<file path="src/rtl/lsu_pkg.sv">
// Shared encodings for the load/store unit: access sizes, FSM states and AXI response codes.
// Optional feature macro used by lsu_axi_master: LSU_MISALIGN_TRAP_EN.
package lsu_pkg;

    localparam logic [1:0] SZ_B = 2'd0;
    localparam logic [1:0] SZ_H = 2'd1;
    localparam logic [1:0] SZ_W = 2'd2;
    localparam logic [1:0] SZ_D = 2'd3;

    localparam logic [1:0] RESP_OKAY   = 2'b00;
    localparam logic [1:0] RESP_SLVERR = 2'b10;
    localparam logic [1:0] RESP_DECERR = 2'b11;

    typedef enum logic [2:0] {
        StIdle,
        StRdAddr,
        StRdData,
        StWrReq,
        StWrResp,
        StRsp
    } lsu_state_e;

    // Byte-enable pattern for an access of the given size, before lane shifting.
    function automatic logic [7:0] size_mask(input logic [1:0] size);
        logic [7:0] m;
        unique case (size)
            SZ_B:    m = 8'h01;
            SZ_H:    m = 8'h03;
            SZ_W:    m = 8'h0f;
            default: m = 8'hff;
        endcase
        return m;
    endfunction

    // Low address bits that must be zero for a naturally aligned access.
    function automatic logic [2:0] align_mask(input logic [1:0] size);
        logic [2:0] m;
        unique case (size)
            SZ_B:    m = 3'b000;
            SZ_H:    m = 3'b001;
            SZ_W:    m = 3'b011;
            default: m = 3'b111;
        endcase
        return m;
    endfunction

endpackage

</file>
<file path="src/rtl/lsu_lane_align.sv">
// Combinational byte-lane helper: store shift and strobes, load shift and sign/zero extension.
module lsu_lane_align
    import lsu_pkg::*;
#(
    parameter int unsigned DATA_W = 32,
    parameter int unsigned STRB_W = DATA_W / 8,
    parameter int unsigned OFF_W  = $clog2(STRB_W)
) (
    input  logic [OFF_W-1:0]  off_i,
    input  logic [1:0]        size_i,
    input  logic              unsigned_i,
    input  logic [DATA_W-1:0] st_data_i,
    output logic [DATA_W-1:0] st_data_o,
    output logic [STRB_W-1:0] st_strb_o,
    input  logic [DATA_W-1:0] ld_data_i,
    output logic [DATA_W-1:0] ld_data_o
);

    logic [7:0]        strb_full;
    logic [DATA_W-1:0] ld_sh;
    logic              sign;
    logic              fill;
    int                nbits;

    always_comb begin
        // Lanes shifted past the bus word fall off the top.
        strb_full = size_mask(size_i) << off_i;
        st_strb_o = strb_full[STRB_W-1:0];
        st_data_o = st_data_i << {off_i, 3'b000};

        ld_sh = ld_data_i >> {off_i, 3'b000};
        nbits = 8 << size_i;
        unique case (size_i)
            SZ_B:    sign = ld_sh[7];
            SZ_H:    sign = ld_sh[15];
            SZ_W:    sign = ld_sh[31];
            default: sign = ld_sh[DATA_W-1];
        endcase
        fill = sign & ~unsigned_i;
        for (int i = 0; i < DATA_W; i++) begin
            ld_data_o[i] = (i < nbits) ? ld_sh[i] : fill;
        end
    end

endmodule

</file>
<file path="src/rtl/lsu_axi_master.sv">
// Single-outstanding load/store unit issuing one AXI4-Lite read or write per request.
// Optional misaligned-access trap enabled by defining LSU_MISALIGN_TRAP_EN.
module lsu_axi_master
    import lsu_pkg::*;
#(
    parameter int unsigned ADDR_W = 32,
    parameter int unsigned DATA_W = 32,
    parameter int unsigned STRB_W = DATA_W / 8
) (
    input  logic              clk,
    input  logic              rst_n,
    input  logic              req_valid_i,
    output logic              req_ready_o,
    input  logic              req_we_i,
    input  logic [1:0]        req_size_i,
    input  logic              req_unsigned_i,
    input  logic [ADDR_W-1:0] req_addr_i,
    input  logic [DATA_W-1:0] req_wdata_i,
    output logic              rsp_valid_o,
    input  logic              rsp_ready_i,
    output logic [DATA_W-1:0] rsp_rdata_o,
    output logic              rsp_err_o,
    output logic              rsp_misalign_o,
    output logic [ADDR_W-1:0] m_araddr_o,
    output logic              m_arvalid_o,
    input  logic              m_arready_i,
    input  logic [DATA_W-1:0] m_rdata_i,
    input  logic [1:0]        m_rresp_i,
    input  logic              m_rvalid_i,
    output logic              m_rready_o,
    output logic [ADDR_W-1:0] m_awaddr_o,
    output logic              m_awvalid_o,
    input  logic              m_awready_i,
    output logic [DATA_W-1:0] m_wdata_o,
    output logic [STRB_W-1:0] m_wstrb_o,
    output logic              m_wvalid_o,
    input  logic              m_wready_i,
    input  logic [1:0]        m_bresp_i,
    input  logic              m_bvalid_i,
    output logic              m_bready_o
);

    localparam int unsigned OFF_W = $clog2(STRB_W);

    lsu_state_e        state_q, state_d;
    logic [ADDR_W-1:0] addr_q, addr_d;
    logic [1:0]        size_q, size_d;
    logic              uns_q, uns_d;
    logic [DATA_W-1:0] wdata_q, wdata_d;
    logic [STRB_W-1:0] wstrb_q, wstrb_d;
    logic              aw_done_q, aw_done_d;
    logic              w_done_q, w_done_d;
    logic [DATA_W-1:0] rdata_q, rdata_d;
    logic              err_q, err_d;

    logic [OFF_W-1:0]  off_sel;
    logic [1:0]        size_sel;
    logic [DATA_W-1:0] st_data;
    logic [STRB_W-1:0] st_strb;
    logic [DATA_W-1:0] ld_data;
    logic              unused_resp_lsb;

    // Only the error bit of RRESP/BRESP matters; EXOKAY is treated as OKAY.
    assign unused_resp_lsb = m_rresp_i[0] ^ m_bresp_i[0];

    // Store alignment uses the live request; load alignment uses the latched one.
    assign off_sel  = (state_q == StIdle) ? req_addr_i[OFF_W-1:0] : addr_q[OFF_W-1:0];
    assign size_sel = (state_q == StIdle) ? req_size_i : size_q;

    lsu_lane_align #(
        .DATA_W (DATA_W),
        .STRB_W (STRB_W),
        .OFF_W  (OFF_W)
    ) u_lane_align (
        .off_i      (off_sel),
        .size_i     (size_sel),
        .unsigned_i (uns_q),
        .st_data_i  (req_wdata_i),
        .st_data_o  (st_data),
        .st_strb_o  (st_strb),
        .ld_data_i  (m_rdata_i),
        .ld_data_o  (ld_data)
    );

`ifdef LSU_MISALIGN_TRAP_EN
    logic misalign_q, misalign_d;
    logic req_misalign;
    assign req_misalign   = |(req_addr_i[2:0] & align_mask(req_size_i));
    assign rsp_misalign_o = misalign_q;
`else
    assign rsp_misalign_o = 1'b0;
`endif

    always_comb begin
        state_d   = state_q;
        addr_d    = addr_q;
        size_d    = size_q;
        uns_d     = uns_q;
        wdata_d   = wdata_q;
        wstrb_d   = wstrb_q;
        aw_done_d = aw_done_q;
        w_done_d  = w_done_q;
        rdata_d   = rdata_q;
        err_d     = err_q;
`ifdef LSU_MISALIGN_TRAP_EN
        misalign_d = misalign_q;
`endif
        req_ready_o = 1'b0;
        rsp_valid_o = 1'b0;
        m_arvalid_o = 1'b0;
        m_rready_o  = 1'b0;
        m_awvalid_o = 1'b0;
        m_wvalid_o  = 1'b0;
        m_bready_o  = 1'b0;

        unique case (state_q)
            StIdle: begin
                req_ready_o = 1'b1;
                if (req_valid_i) begin
                    addr_d    = req_addr_i;
                    size_d    = req_size_i;
                    uns_d     = req_unsigned_i;
                    aw_done_d = 1'b0;
                    w_done_d  = 1'b0;
                    rdata_d   = '0;
                    err_d     = 1'b0;
                    if (req_we_i) begin
                        wdata_d = st_data;
                        wstrb_d = st_strb;
                        state_d = StWrReq;
                    end else begin
                        state_d = StRdAddr;
                    end
`ifdef LSU_MISALIGN_TRAP_EN
                    misalign_d = 1'b0;
                    if (req_misalign) begin
                        err_d      = 1'b1;
                        misalign_d = 1'b1;
                        state_d    = StRsp;
                    end
`endif
                end
            end
            StRdAddr: begin
                m_arvalid_o = 1'b1;
                if (m_arready_i) state_d = StRdData;
            end
            StRdData: begin
                m_rready_o = 1'b1;
                if (m_rvalid_i) begin
                    err_d   = m_rresp_i[1];
                    rdata_d = m_rresp_i[1] ? '0 : ld_data;
                    state_d = StRsp;
                end
            end
            StWrReq: begin
                m_awvalid_o = ~aw_done_q;
                m_wvalid_o  = ~w_done_q;
                aw_done_d   = aw_done_q | m_awready_i;
                w_done_d    = w_done_q | m_wready_i;
                if (aw_done_d && w_done_d) state_d = StWrResp;
            end
            StWrResp: begin
                m_bready_o = 1'b1;
                if (m_bvalid_i) begin
                    err_d   = m_bresp_i[1];
                    state_d = StRsp;
                end
            end
            StRsp: begin
                rsp_valid_o = 1'b1;
                if (rsp_ready_i) state_d = StIdle;
            end
            default: state_d = StIdle;
        endcase
    end

    always_ff @(posedge clk or negedge rst_n) begin
        if (!rst_n) begin
            state_q   <= StIdle;
            addr_q    <= '0;
            size_q    <= SZ_B;
            uns_q     <= 1'b0;
            wdata_q   <= '0;
            wstrb_q   <= '0;
            aw_done_q <= 1'b0;
            w_done_q  <= 1'b0;
            rdata_q   <= '0;
            err_q     <= 1'b0;
        end else begin
            state_q   <= state_d;
            addr_q    <= addr_d;
            size_q    <= size_d;
            uns_q     <= uns_d;
            wdata_q   <= wdata_d;
            wstrb_q   <= wstrb_d;
            aw_done_q <= aw_done_d;
            w_done_q  <= w_done_d;
            rdata_q   <= rdata_d;
            err_q     <= err_d;
        end
    end

`ifdef LSU_MISALIGN_TRAP_EN
    always_ff @(posedge clk or negedge rst_n) begin
        if (!rst_n) misalign_q <= 1'b0;
        else        misalign_q <= misalign_d;
    end
`endif

    assign m_araddr_o  = addr_q;
    assign m_awaddr_o  = addr_q;
    assign m_wdata_o   = wdata_q;
    assign m_wstrb_o   = wstrb_q;
    assign rsp_rdata_o = rdata_q;
    assign rsp_err_o   = err_q;

endmodule

</file>
<file path="config.mk">
export PLATFORM = asap7
export DESIGN_NAME = lsu_axi_master
export DESIGN_NICKNAME = d
export VERILOG_FILES = /design/src/rtl/lsu_pkg.sv /design/src/rtl/lsu_lane_align.sv /design/src/rtl/lsu_axi_master.sv
export SDC_FILE = /design/constraint.sdc
export NUM_CORES = 1
export LEC_CHECK = 0
export ABC_CLOCK_PERIOD_IN_PS = 370
export BUFFER_PORTS_ARGS = -buffer_cell BUFx2_ASAP7_75t_R
export CAP_MARGIN = 20
export CORE_MARGIN = 1
export CORE_UTILIZATION = 36
export CORNER = BC
export DETAILED_ROUTE_END_ITERATION = 10
export GPL_TIMING_DRIVEN = 0
export HOLD_SLACK_MARGIN = 3.0
export PLACE_DENSITY = 0.69
export SKIP_LAST_GASP = 1
export SYNTH_ARGS = -nofsm -noshare
export SYNTH_HDL_FRONTEND = slang
export SYNTH_HIERARCHICAL = 1
export SYNTH_MINIMUM_KEEP_SIZE = 0
export SYNTH_SLANG_ARGS = --single-unit
</file>
<file path="constraint.sdc">
# times in ps, capacitances in fF
create_clock -name clk -period 370 [get_ports clk]
set_clock_uncertainty 5 [all_clocks]
set_input_delay 0 -clock clk [delete_from_list [all_inputs] [get_ports clk]]
set_output_delay 0 -clock clk [all_outputs]
set_load 1 [all_outputs]
</file>
==> results of run 1 <==
[layout by cell type, fill, tap and decap left out, types with 2 or more instances in the layout]
| cell | Yosys | layout |
|---|---|---|
| AND2x2 | 86 | 86 |
| AND3x1 | 3 | 3 |
| AND4x1 | 4 | 4 |
| AO21x1 | 149 | 149 |
| AO21x2 | 11 | 11 |
| AO22x1 | 46 | 46 |
| AO32x1 | 2 | 2 |
| AOI21x1 | 6 | 6 |
| BUFx16f | 0 | 2 |
| BUFx2 | 63 | 709 |
| BUFx3 | 5 | 6 |
| BUFx4 | 0 | 9 |
| BUFx4f | 3 | 3 |
| BUFx6f | 8 | 8 |
| CKINVDCx6p67 | 0 | 3 |
| DFFASRHQNx1 | 109 | 109 |
| INVx1 | 113 | 113 |
| INVx2 | 3 | 3 |
| INVx4 | 0 | 3 |
| NAND2x1 | 5 | 5 |
| NOR2x1 | 85 | 85 |
| OA211x2 | 4 | 4 |
| OA21x2 | 14 | 14 |
| OR2x2 | 3 | 3 |
| OR3x1 | 4 | 4 |
| OR4x1 | 3 | 3 |
| TIEHIx1 | 1 | 109 |
[per-stage QoR]
stage               cell area [µm²]  utilization
floorplan                      98.6            -
global placement                120        0.469
detailed placement              121        0.472
CTS                             141        0.552
global route                    152        0.594
finish                          152        0.594
[sequential cells by signal, indices dropped and copies added (netlist names)]
name and count:
m_araddr_o 32, rsp_err_o 1, state_q 3, uns_q 1, w_done_q 1, aw_done_q 1, m_wdata_o 32, m_wstrb_o 4
rsp_rdata_o 32, size_q 2
[kinds of logic after synthesis]
family / Yosys count
XOR/XNOR: 1
AO/OA/AOI/OAI: 234
AND/OR/NAND/NOR: 195
flip-flops: 109
buffers and inverters: 195
other: 2
[cell type report]
type,count,area (µm²)
Tap cell,118,3.44
Multi-Input combinational cell,430,40.8
Buffer,79,6.55
Timing Repair Buffer,649,47.8
Clock inverter,7,1.41
Inverter,116,5.12
Clock buffer,9,0.919
Sequential cell,109,41.3
Tie cell,110,4.81
Fill cell,1300,104
[power by group through the flow]
stage               registers [mW]  clock network (mW)  logic, mW
finish                       0.829               0.254       2.55
global route                 0.839               0.268       2.66
CTS                          0.827               0.257       2.41
detailed placement           0.838                   0       2.09
global placement             0.839                   0       2.07
floorplan                    0.822                   0       1.58
[worst max-delay path, stage by stage (launching register included)]
cell,delay [ps]
DFFASRHQNx1,42
BUFx3,19
AND3x4,22
BUFx2,25
NOR2x1,10
AO21x1,25
BUFx6f,20
AND2x4,15
AO21x2,20
AND2x2,16
OA21x2,25
BUFx6f,20
AO21x2,18
BUFx2,13
AO22x1,18
BUFx2,14
[how the worst max path moves through the flow]
stage	startpoint	to	slack, ps	cells past startpoint
after floorplan	state_q[1]$_DFFE_PN0P_	rsp_rdata_o[16]$_DFFE_PN0P_	82	13
after global placement	state_q[1]$_DFFE_PN0P_	rsp_rdata_o[23]$_DFFE_PN0P_	65	13
after detailed placement	state_q[1]$_DFFE_PN0P_	rsp_rdata_o[23]$_DFFE_PN0P_	63	13
after CTS	state_q[1]$_DFFE_PN0P_	rsp_rdata_o[24]$_DFFE_PN0P_	38	15
after global routing	state_q[1]$_DFFE_PN0P_	rsp_rdata_o[24]$_DFFE_PN0P_	21	15
final	state_q[0]$_DFFE_PN0P_	rsp_rdata_o[24]$_DFFE_PN0P_	32	15
[routing by layer]
| metal | track usage | vias up | part of all wire |
|---|---|---|---|
| M7 | 0 | - | 0 |
| M6 | 0 | 0 | 0 |
| M5 | 0.0318 | 0 | 0.046 |
| M4 | 0.0336 | 153 | 0.11 |
| M3 | 0.206 | 704 | 0.50 |
| M2 | 0.222 | 5088 | 0.34 |
| M1 | - | 3752 | - |
==> impl_metrics.toml, run 1 <==
[clock_tree]
clock-sinks = 109
postCtsSetupRepairBufs = 0
clk_latency_ps = 52
cts_tree = "built"
holdBufCountCts = 250
numCtsBuffers = 9
cts_root_buf = "BUFx4"
cts_buffer_depth = 2
cts_resized = 0
htree_num_levels = 3
cts.reportedPaths.clkPinSlew_ps = 26

[pwr]
netSwitchingPower_mw = 1.39
combinationalPowerShare = 0.702
power-per-cell-area_nw_per_um2 = 23900
switching_share = 0.383
p_total_mw = 3.63
p_clk_frac = 0.070
p_int_mw = 2.24
power_frac_seq = 0.228
power.leakage_nw = 77.8
peakVddDrop_mv = 7.26

[timing]
worst_slew_pin_slew_ps = 74.9
drv_slew = 0
layout_setup_ws_ps = 31.9
fin_crit_sh = 0.914
max_clock_freq_mhz = 2960
timing.setup.tns_ps = 0
hold_viol_final = 0
period_needed_ps = 338
whs_ps = 4.23
relSlewSlack = 0.766
setup_viol_count_final = 0
rsz0062_at_grt = "false"

[die]
placementRows = 59
die_h_um = 18.1
initial_core_util = 0.366
pin_count = 254
die-area_um2 = 329
core-area_um2 = 256
fp.dieW_um = 18.1

[global_route]
grt_pass1_vias = 8720
grt_max_degree = 51
grt_overflow_total = 0
grt_pass1_wl_um = 4270
grt_usage = 0.101

[synth]
synth_area_um2 = 93.9
synth_cell_type_count = 29
synth-seq-cells = 109
synthAdderAreaFrac = 0
yosysSeqAreaShare = 0.440
synth_compound_area_frac = 0.248
yosysMostFrequentCell = "AO21x1"
yosys.area_share.simple = 0.185
ys.flop_type = "DFFASRHQNx1"
synthArstFlopShare = 1.00
synth_top_area_frac = 0.440
synth.largest_area_cell = "DFFASRHQNx1"
avgSynthCellArea_um2 = 0.128
synthTopCellsByArea = "DFFASRHQNx1 44%, AO21x1 14%, AND2x2 8.0%, NOR2x1 7.9%, AO22x1 6.4%"
yosys_warnings = 33
syn_inst = 736
synth_comb_area_leader = "compound AO/OA/AOI/OAI gates"
synth_top_cells_by_count = "149 x AO21x1, 113 x INVx1, 109 x DFFASRHQNx1"
synthXorXnorAreaFrac = 0.00171

[placed_design]
gp_congestion = 0.582
dp.cells = 1214
place_ws_ps = 63.1
hpwl_um = 2060
io_buffers = 250

[layout]
layout-drive-gt1-share = 0.576
fin_cells = 1627
syn_to_final_growth_pct = 62.1
final_net_count = 1617
antenna_cells = 0

[detailed_routing]
drtIter0Drc = 137
wl_m4_um = 327
num_vias = 9697
vias_per_cell = 5.96
dr.pass1.iters = 4
m2_length_um = 1050
postRouteAntennaNets = 0
wl_m3_um = 1540
finalWirelength_um = 3050
wl_per_cell_um = 1.88
route.detailed.drc = 0

[critical_path]
rr_worst_depth = 15
critPathCaptureType = "flip-flop"
critPathRequiredTime_ps = 415
arrival_ps = 383
crit_path_start_kind = "flip-flop"
worstPathMaxFanout = 10
r2r-end = "rsp_rdata_o[24]$_DFFE_PN0P_"
regToRegSetupSlack_ps = 32
crit_type = "flip-flop to flip-flop"
r2r-start = "state_q[0]$_DFFE_PN0P_"

[hold_path]
min_to = "m_araddr_o[0]$_DFFE_PN0P_"
holdCritPathClass = "input port to flip-flop"
min_from = "req_valid_i"
min_path_cells = 6

[status]
outcome = "complete, no violations"

[flow_run]
maxCapViolCount = 0
Note: power is estimated with default switching activity, not from simulation.
==> run 2, diff against run 1 <==
--- a/config.mk
+++ b/config.mk
@@ -5,7 +5,7 @@
 export SDC_FILE = /design/constraint.sdc
 export NUM_CORES = 1
 export LEC_CHECK = 0
-export ABC_CLOCK_PERIOD_IN_PS = 370
+export ABC_CLOCK_PERIOD_IN_PS = 310
 export BUFFER_PORTS_ARGS = -buffer_cell BUFx2_ASAP7_75t_R
 export CAP_MARGIN = 20
 export CORE_MARGIN = 1
@@ -14,8 +14,10 @@
 export DETAILED_ROUTE_END_ITERATION = 10
 export GPL_TIMING_DRIVEN = 0
 export HOLD_SLACK_MARGIN = 3.0
-export PLACE_DENSITY = 0.69
+export PLACE_DENSITY = 0.72
+export RECOVER_POWER = 50
 export SKIP_LAST_GASP = 1
+export SLEW_MARGIN = 20
 export SYNTH_ARGS = -nofsm -noshare
 export SYNTH_HDL_FRONTEND = slang
 export SYNTH_HIERARCHICAL = 1
==> constraint.sdc (replaced) <==
# times in ps, capacitances in fF
create_clock -name clk -period 310 [get_ports clk]
set_clock_uncertainty 5 [all_clocks]
set_input_delay 0 -clock clk [delete_from_list [all_inputs] [get_ports clk]]
set_output_delay 0 -clock clk [all_outputs]
set_load 1 [all_outputs]
==> impl_metrics.toml, run 2 (synthesized netlist as in run 1, its figures left out) <==
[status]
outcome = "complete, no violations"

[detailed_routing]
num_vias = 9793
dr.pass1.iters = 4
finalWirelength_um = 3070
postRouteAntennaNets = 0
route.detailed.drc = 0
wl_per_cell_um = 1.90
drtIter0Drc = 138
vias_per_cell = 6.07

[pwr]
power-per-cell-area_nw_per_um2 = 28600
power.leakage_nw = 76.5
peakVddDrop_mv = 7.94
p_total_mw = 4.31

[timing]
setup_viol_count_final = 0
hold_viol_final = 0
worst_slew_pin_slew_ps = 174
drv_slew = 0
max_clock_freq_mhz = 3300
timing.setup.tns_ps = 0
whs_ps = 5.68
layout_setup_ws_ps = 6.72
period_needed_ps = 303
fin_crit_sh = 0.978
relSlewSlack = 0.456

[die]
fp.dieW_um = 18.1
placementRows = 59
die-area_um2 = 329
die_h_um = 18.1
initial_core_util = 0.366
core-area_um2 = 256
pin_count = 254

[global_route]
grt_pass1_wl_um = 4290
grt_overflow_total = 0
grt_max_degree = 46
grt_pass1_vias = 8736
grt_usage = 0.101

[clock_tree]
cts.reportedPaths.clkPinSlew_ps = 26
numCtsBuffers = 9
clk_latency_ps = 51
cts_tree = "built"
cts_root_buf = "BUFx4"
htree_num_levels = 3
clock-sinks = 109
cts_buffer_depth = 2

[layout]
fin_area_um2 = 151
layout-drive-gt1-share = 0.573
fillers = 1271
final_net_count = 1603
layout_common_cells = "698 x BUFx2, 148 x AO21x1, 113 x INVx1, 109 x DFFASRHQNx1, 109 x TIEHIx1"
final_common_cell = "BUFx2"
antenna_cells = 0
fin_cells = 1613
syn_to_final_growth_pct = 60.5
final_core_util = 0.588

[critical_path]
worstPathMaxFanout = 12
path_cells = "BUFx6f > AND3x4 > NOR2x1 > AO21x2 > BUFx6f > AND2x4 > AO21x2 > AND2x2 > OA21x2 > BUFx6f > AO21x2 > BUFx2 > AO22x1"
path_buf_inv = 4
crit_path_start_kind = "flip-flop"
crit_type = "flip-flop to flip-flop"
critPathCaptureType = "flip-flop"
cpMaxStageDelayCell = "DFFASRHQNx1"
critPathRequiredTime_ps = 353
cp_top_family = "compound AO/OA/AOI/OAI gates"
cpPeakStageDelay_ps = 46
arrival_ps = 347

[flow_run]
maxCapViolCount = 0

[placed_design]
dp.cells = 1214
hpwl_um = 2060
place_ws_ps = 3.10
io_buffers = 250
dpl_cell_area_um2 = 121
gp_congestion = 0.590

[hold_path]
holdCritPathClass = "input port to asynchronous set/reset pin"
[run 2: cell types whose count changed in the layout (fill, tap and decap cells not counted), sizes merged]
cell	before	now
BUF	737	723
[run 2: timing repair]
action	in CTS	in global routing
endpoints found under the hold margin	215	67
hold buffers	247	137
setup buffers	0	0
endpoints found under the setup margin	5	2
resized for setup	0	1
[run 2: routing by layer]
| layer | wire length, µm | part of all wire | track usage |
|---|---|---|---|
| M7 | 0 | 0 | 0 |
| M6 | 0 | 0 | 0 |
| M4 | 335 | 0.11 | 0.0307 |
| M5 | 159 | 0.052 | 0.0356 |
| M3 | 1550 | 0.51 | 0.204 |
| M2 | 1020 | 0.33 | 0.226 |
[run 2: worst paths after layout]
kind	startpoint	to	slack (ps)	cells after the start
setup / recovery	state_q[1]$_DFFE_PN0P_	rsp_rdata_o[24]$_DFFE_PN0P_	7	13
hold reg to reg	rsp_rdata_o[10]$_DFFE_PN0P_	rsp_rdata_o[10]$_DFFE_PN0P_	44	2
setup reg to reg	state_q[1]$_DFFE_PN0P_	rsp_rdata_o[24]$_DFFE_PN0P_	7	13
max in group asynchronous	rst_n	m_araddr_o[13]$_DFFE_PN0P_	171	7
hold / removal	rst_n	rsp_rdata_o[17]$_DFFE_PN0P_	6	6
min in group clk	req_wdata_i[19]	m_wdata_o[27]$_DFFE_PN0P_	7	7
[run 2: worst reg2reg max path, stage by stage (launching register included)]
cell and delay [ps]:
DFFASRHQNx1 46, BUFx6f 18, AND3x4 29, NOR2x1 11, AO21x2 23, BUFx6f 19
AND2x4 16, AO21x2 21, AND2x2 17, OA21x2 25, BUFx6f 22, AO21x2 19
BUFx2 13, AO22x1 17
[run 2: power breakdown]
group          leakage, nW  internal (mW)  switching (mW)  total, mW
Combinational         63.2           1.72            1.29       3.02
Sequential            12.0          0.830           0.162      0.992
Clock                 1.29         0.0914           0.205      0.296
[run 2: layout make-up]
cell class / count / area (µm²) / area share
repair buffers: 636 / 46.4 / 0.308
multi-input cells: 430 / 40.8 / 0.271
well taps: 118 / 3.44 / 0.0228
tie cells: 110 / 4.81 / 0.0319
clock buffers: 9 / 0.919 / 0.00610
plain buffers: 78 / 6.47 / 0.0430
inverters: 116 / 5.12 / 0.0340
flip-flops and latches: 109 / 41.3 / 0.274
clock inverters: 7 / 1.39 / 0.00919
==> run 3, diff against run 2 <==
--- a/config.mk
+++ b/config.mk
@@ -5,6 +5,7 @@
 export SDC_FILE = /design/constraint.sdc
 export NUM_CORES = 1
 export LEC_CHECK = 0
+export ABC_AREA = 1
 export ABC_CLOCK_PERIOD_IN_PS = 310
 export BUFFER_PORTS_ARGS = -buffer_cell BUFx2_ASAP7_75t_R
 export CAP_MARGIN = 20
@@ -14,7 +15,7 @@
 export DETAILED_ROUTE_END_ITERATION = 10
 export GPL_TIMING_DRIVEN = 0
 export HOLD_SLACK_MARGIN = 3.0
-export PLACE_DENSITY = 0.72
+export PLACE_DENSITY = 0.71
 export RECOVER_POWER = 50
 export SKIP_LAST_GASP = 1
 export SLEW_MARGIN = 20
==> impl_metrics.toml, run 3 <==
[status]
outcome = "complete, no violations"

[placed_design]
io_buffers = 249
gp_congestion = 0.588
hpwl_um = 2240
place_ws_ps = -22.6

[timing]
relSlewSlack = 0.482
period_needed_ps = 300
max_clock_freq_mhz = 3340
drv_slew = 0
hold_viol_final = 0
worst_slew_pin_slew_ps = 166
setup_viol_count_final = 0
layout_setup_ws_ps = 10.4
whs_ps = 6.28
fin_crit_sh = 0.966

[pwr]
p_total_mw = 4.35
peakVddDrop_mv = 7.50
power.leakage_nw = 86.7
power-per-cell-area_nw_per_um2 = 27300

[synth]
synth_cell_type_count = 31
ys.flop_type = "DFFASRHQNx1"
yosysSeqAreaShare = 0.391
synth.largest_area_cell = "DFFASRHQNx1"
avgSynthCellArea_um2 = 0.127
synth-seq-cells = 109
yosysMostFrequentCell = "INVx1"
synthTopCellsByArea = "DFFASRHQNx1 39%, AO21x1 9.7%, OAI21x1 7.6%, NAND2x1 5.0%, INVx1 5.0%"
synth_top_area_frac = 0.391
synth_top_cells_by_count = "120 x INVx1, 117 x AO21x1, 109 x DFFASRHQNx1"
synth_area_um2 = 106
synthArstFlopShare = 1.00
syn_inst = 834
yosys_warnings = 33

[hold_path]
holdCritPathClass = "input port to flip-flop"
min_path_cells = 6

[critical_path]
rr_worst_depth = 14
arrival_ps = 333
critPathCaptureType = "flip-flop"
crit_type = "flip-flop to flip-flop"
crit_path_start_kind = "flip-flop"
critPathRequiredTime_ps = 343
worstPathMaxFanout = 9

[layout]
antenna_cells = 0
final_common_cell = "BUFx2"
layout_common_cells = "639 x BUFx2, 119 x INVx1, 117 x AO21x1, 109 x DFFASRHQNx1, 109 x TIEHIx1"
layout-drive-gt1-share = 0.539
syn_to_final_growth_pct = 50.5
final_net_count = 1651

[clock_tree]
clk_latency_ps = 51
htree_num_levels = 3
numCtsBuffers = 9
cts_tree = "built"
clock-sinks = 109
cts.reportedPaths.clkPinSlew_ps = 24
cts_root_buf = "BUFx4"
cts_buffer_depth = 2

[global_route]
grt_pass1_vias = 9585
grt_overflow_total = 0
grt_pass1_wl_um = 4760
grt_max_degree = 44
grt_usage = 0.101

[detailed_routing]
route.detailed.drc = 0
num_vias = 10019
dr.pass1.iters = 4
drtIter0Drc = 198
wl_per_cell_um = 1.89
finalWirelength_um = 3160
vias_per_cell = 6.00
postRouteAntennaNets = 0

[die]
fp.dieW_um = 19.1
initial_core_util = 0.364
pin_count = 254
die_h_um = 19.1
die-area_um2 = 366
core-area_um2 = 290
placementRows = 63

[flow_run]
maxCapViolCount = 0
## run 3: changes by cell type in the layout (fill, tap and decap cells not counted), sizes merged, moves of 6 or more
cell	delta
NAND3	+13
AND3	+39
OR2	+20
INV	+8
AO32	+6
OA21	+7
AND2	-36
NAND2	+87
AO22	-46
BUF	-38
OAI21	+69
AO21	-43
NOR2	-31
## run 3: through the flow
step	area (µm²)	utilization	std cells	TNS (ps)
floorplan	110	-	942	0
global placement	132	0.456	1317	-763
detailed placement	133	0.458	1319	-860
CTS	154	0.532	1603	0
global route	159	0.548	1669	-0.00994
finish	159	0.548	1669	0
## run 3: repair_timing
item,CTS,global route
pin swaps,1,4
gates resized for setup,0,7
endpoints found under the hold margin,215,44
setup buffers,1,14
hold buffers,268,50
setup endpoints to repair,66,50
cloned,0,2
## run 3: final cells by class
cell class	instances	area (µm²)
Fill cell	1440	131
Tie cell	110	4.81
Timing Repair Buffer	585	42.9
Sequential cell	109	41.3
Tap cell	126	3.67
Clock inverter	5	0.729
Multi-Input combinational cell	510	50.9
Buffer	89	7.95
Clock buffer	11	1.22
Inverter	124	5.58
## run 3: worst max-delay path: stages, from the launching register on
cell	delay (ps)
DFFASRHQNx1	42
BUFx3	19
NAND2x2	23
NOR2x2	18
NOR2x1	9
AO21x1	15
BUFx6f	17
INVx2	15
OR3x1	27
OAI21x1	8
OAI21x1	23
BUFx3	27
OAI21x1	12
NAND2x1	9
OAI21x1	10
## run 3: where the power goes
part           switching, mW  internal [mW]  leakage (nW)
registers              0.113          0.763          11.9
clock network          0.193          0.110          1.37
logic                   1.61           1.56          73.4
## run 3: routing by layer
layer,global-route usage,routed length [µm],up-vias
M6,0,0,0
M4,0.0388,357,148
M7,0,0,-
M3,0.209,1560,693
M1,-,-,3907
M2,0.218,1110,5271
M5,0.0286,129,0
## run 3: final timing paths
check                                            startpoint                          end  slack, ps
worst max-delay path                 state_q[0]$_DFFE_PN0P_  rsp_rdata_o[15]$_DFFE_PN0P_         10
worst min-delay path                          req_size_i[1]        size_q[1]$_DFFE_PN0P_          6
worst max register to register       state_q[0]$_DFFE_PN0P_  rsp_rdata_o[15]$_DFFE_PN0P_         10
worst min register to register  rsp_rdata_o[30]$_DFFE_PN0P_  rsp_rdata_o[30]$_DFFE_PN0P_         45
max in group asynchronous                             rst_n  rsp_rdata_o[12]$_DFFE_PN0P_        179
min in group asynchronous                             rst_n   m_araddr_o[16]$_DFFE_PN0P_          8
## run 3: cells by family after synthesis
| family | synth area share |
|---|---|
| simple gates | 0.262 |
| flops | 0.391 |
| compound gates | 0.218 |
| buf+inv | 0.128 |
| other cells | 0.000828 |
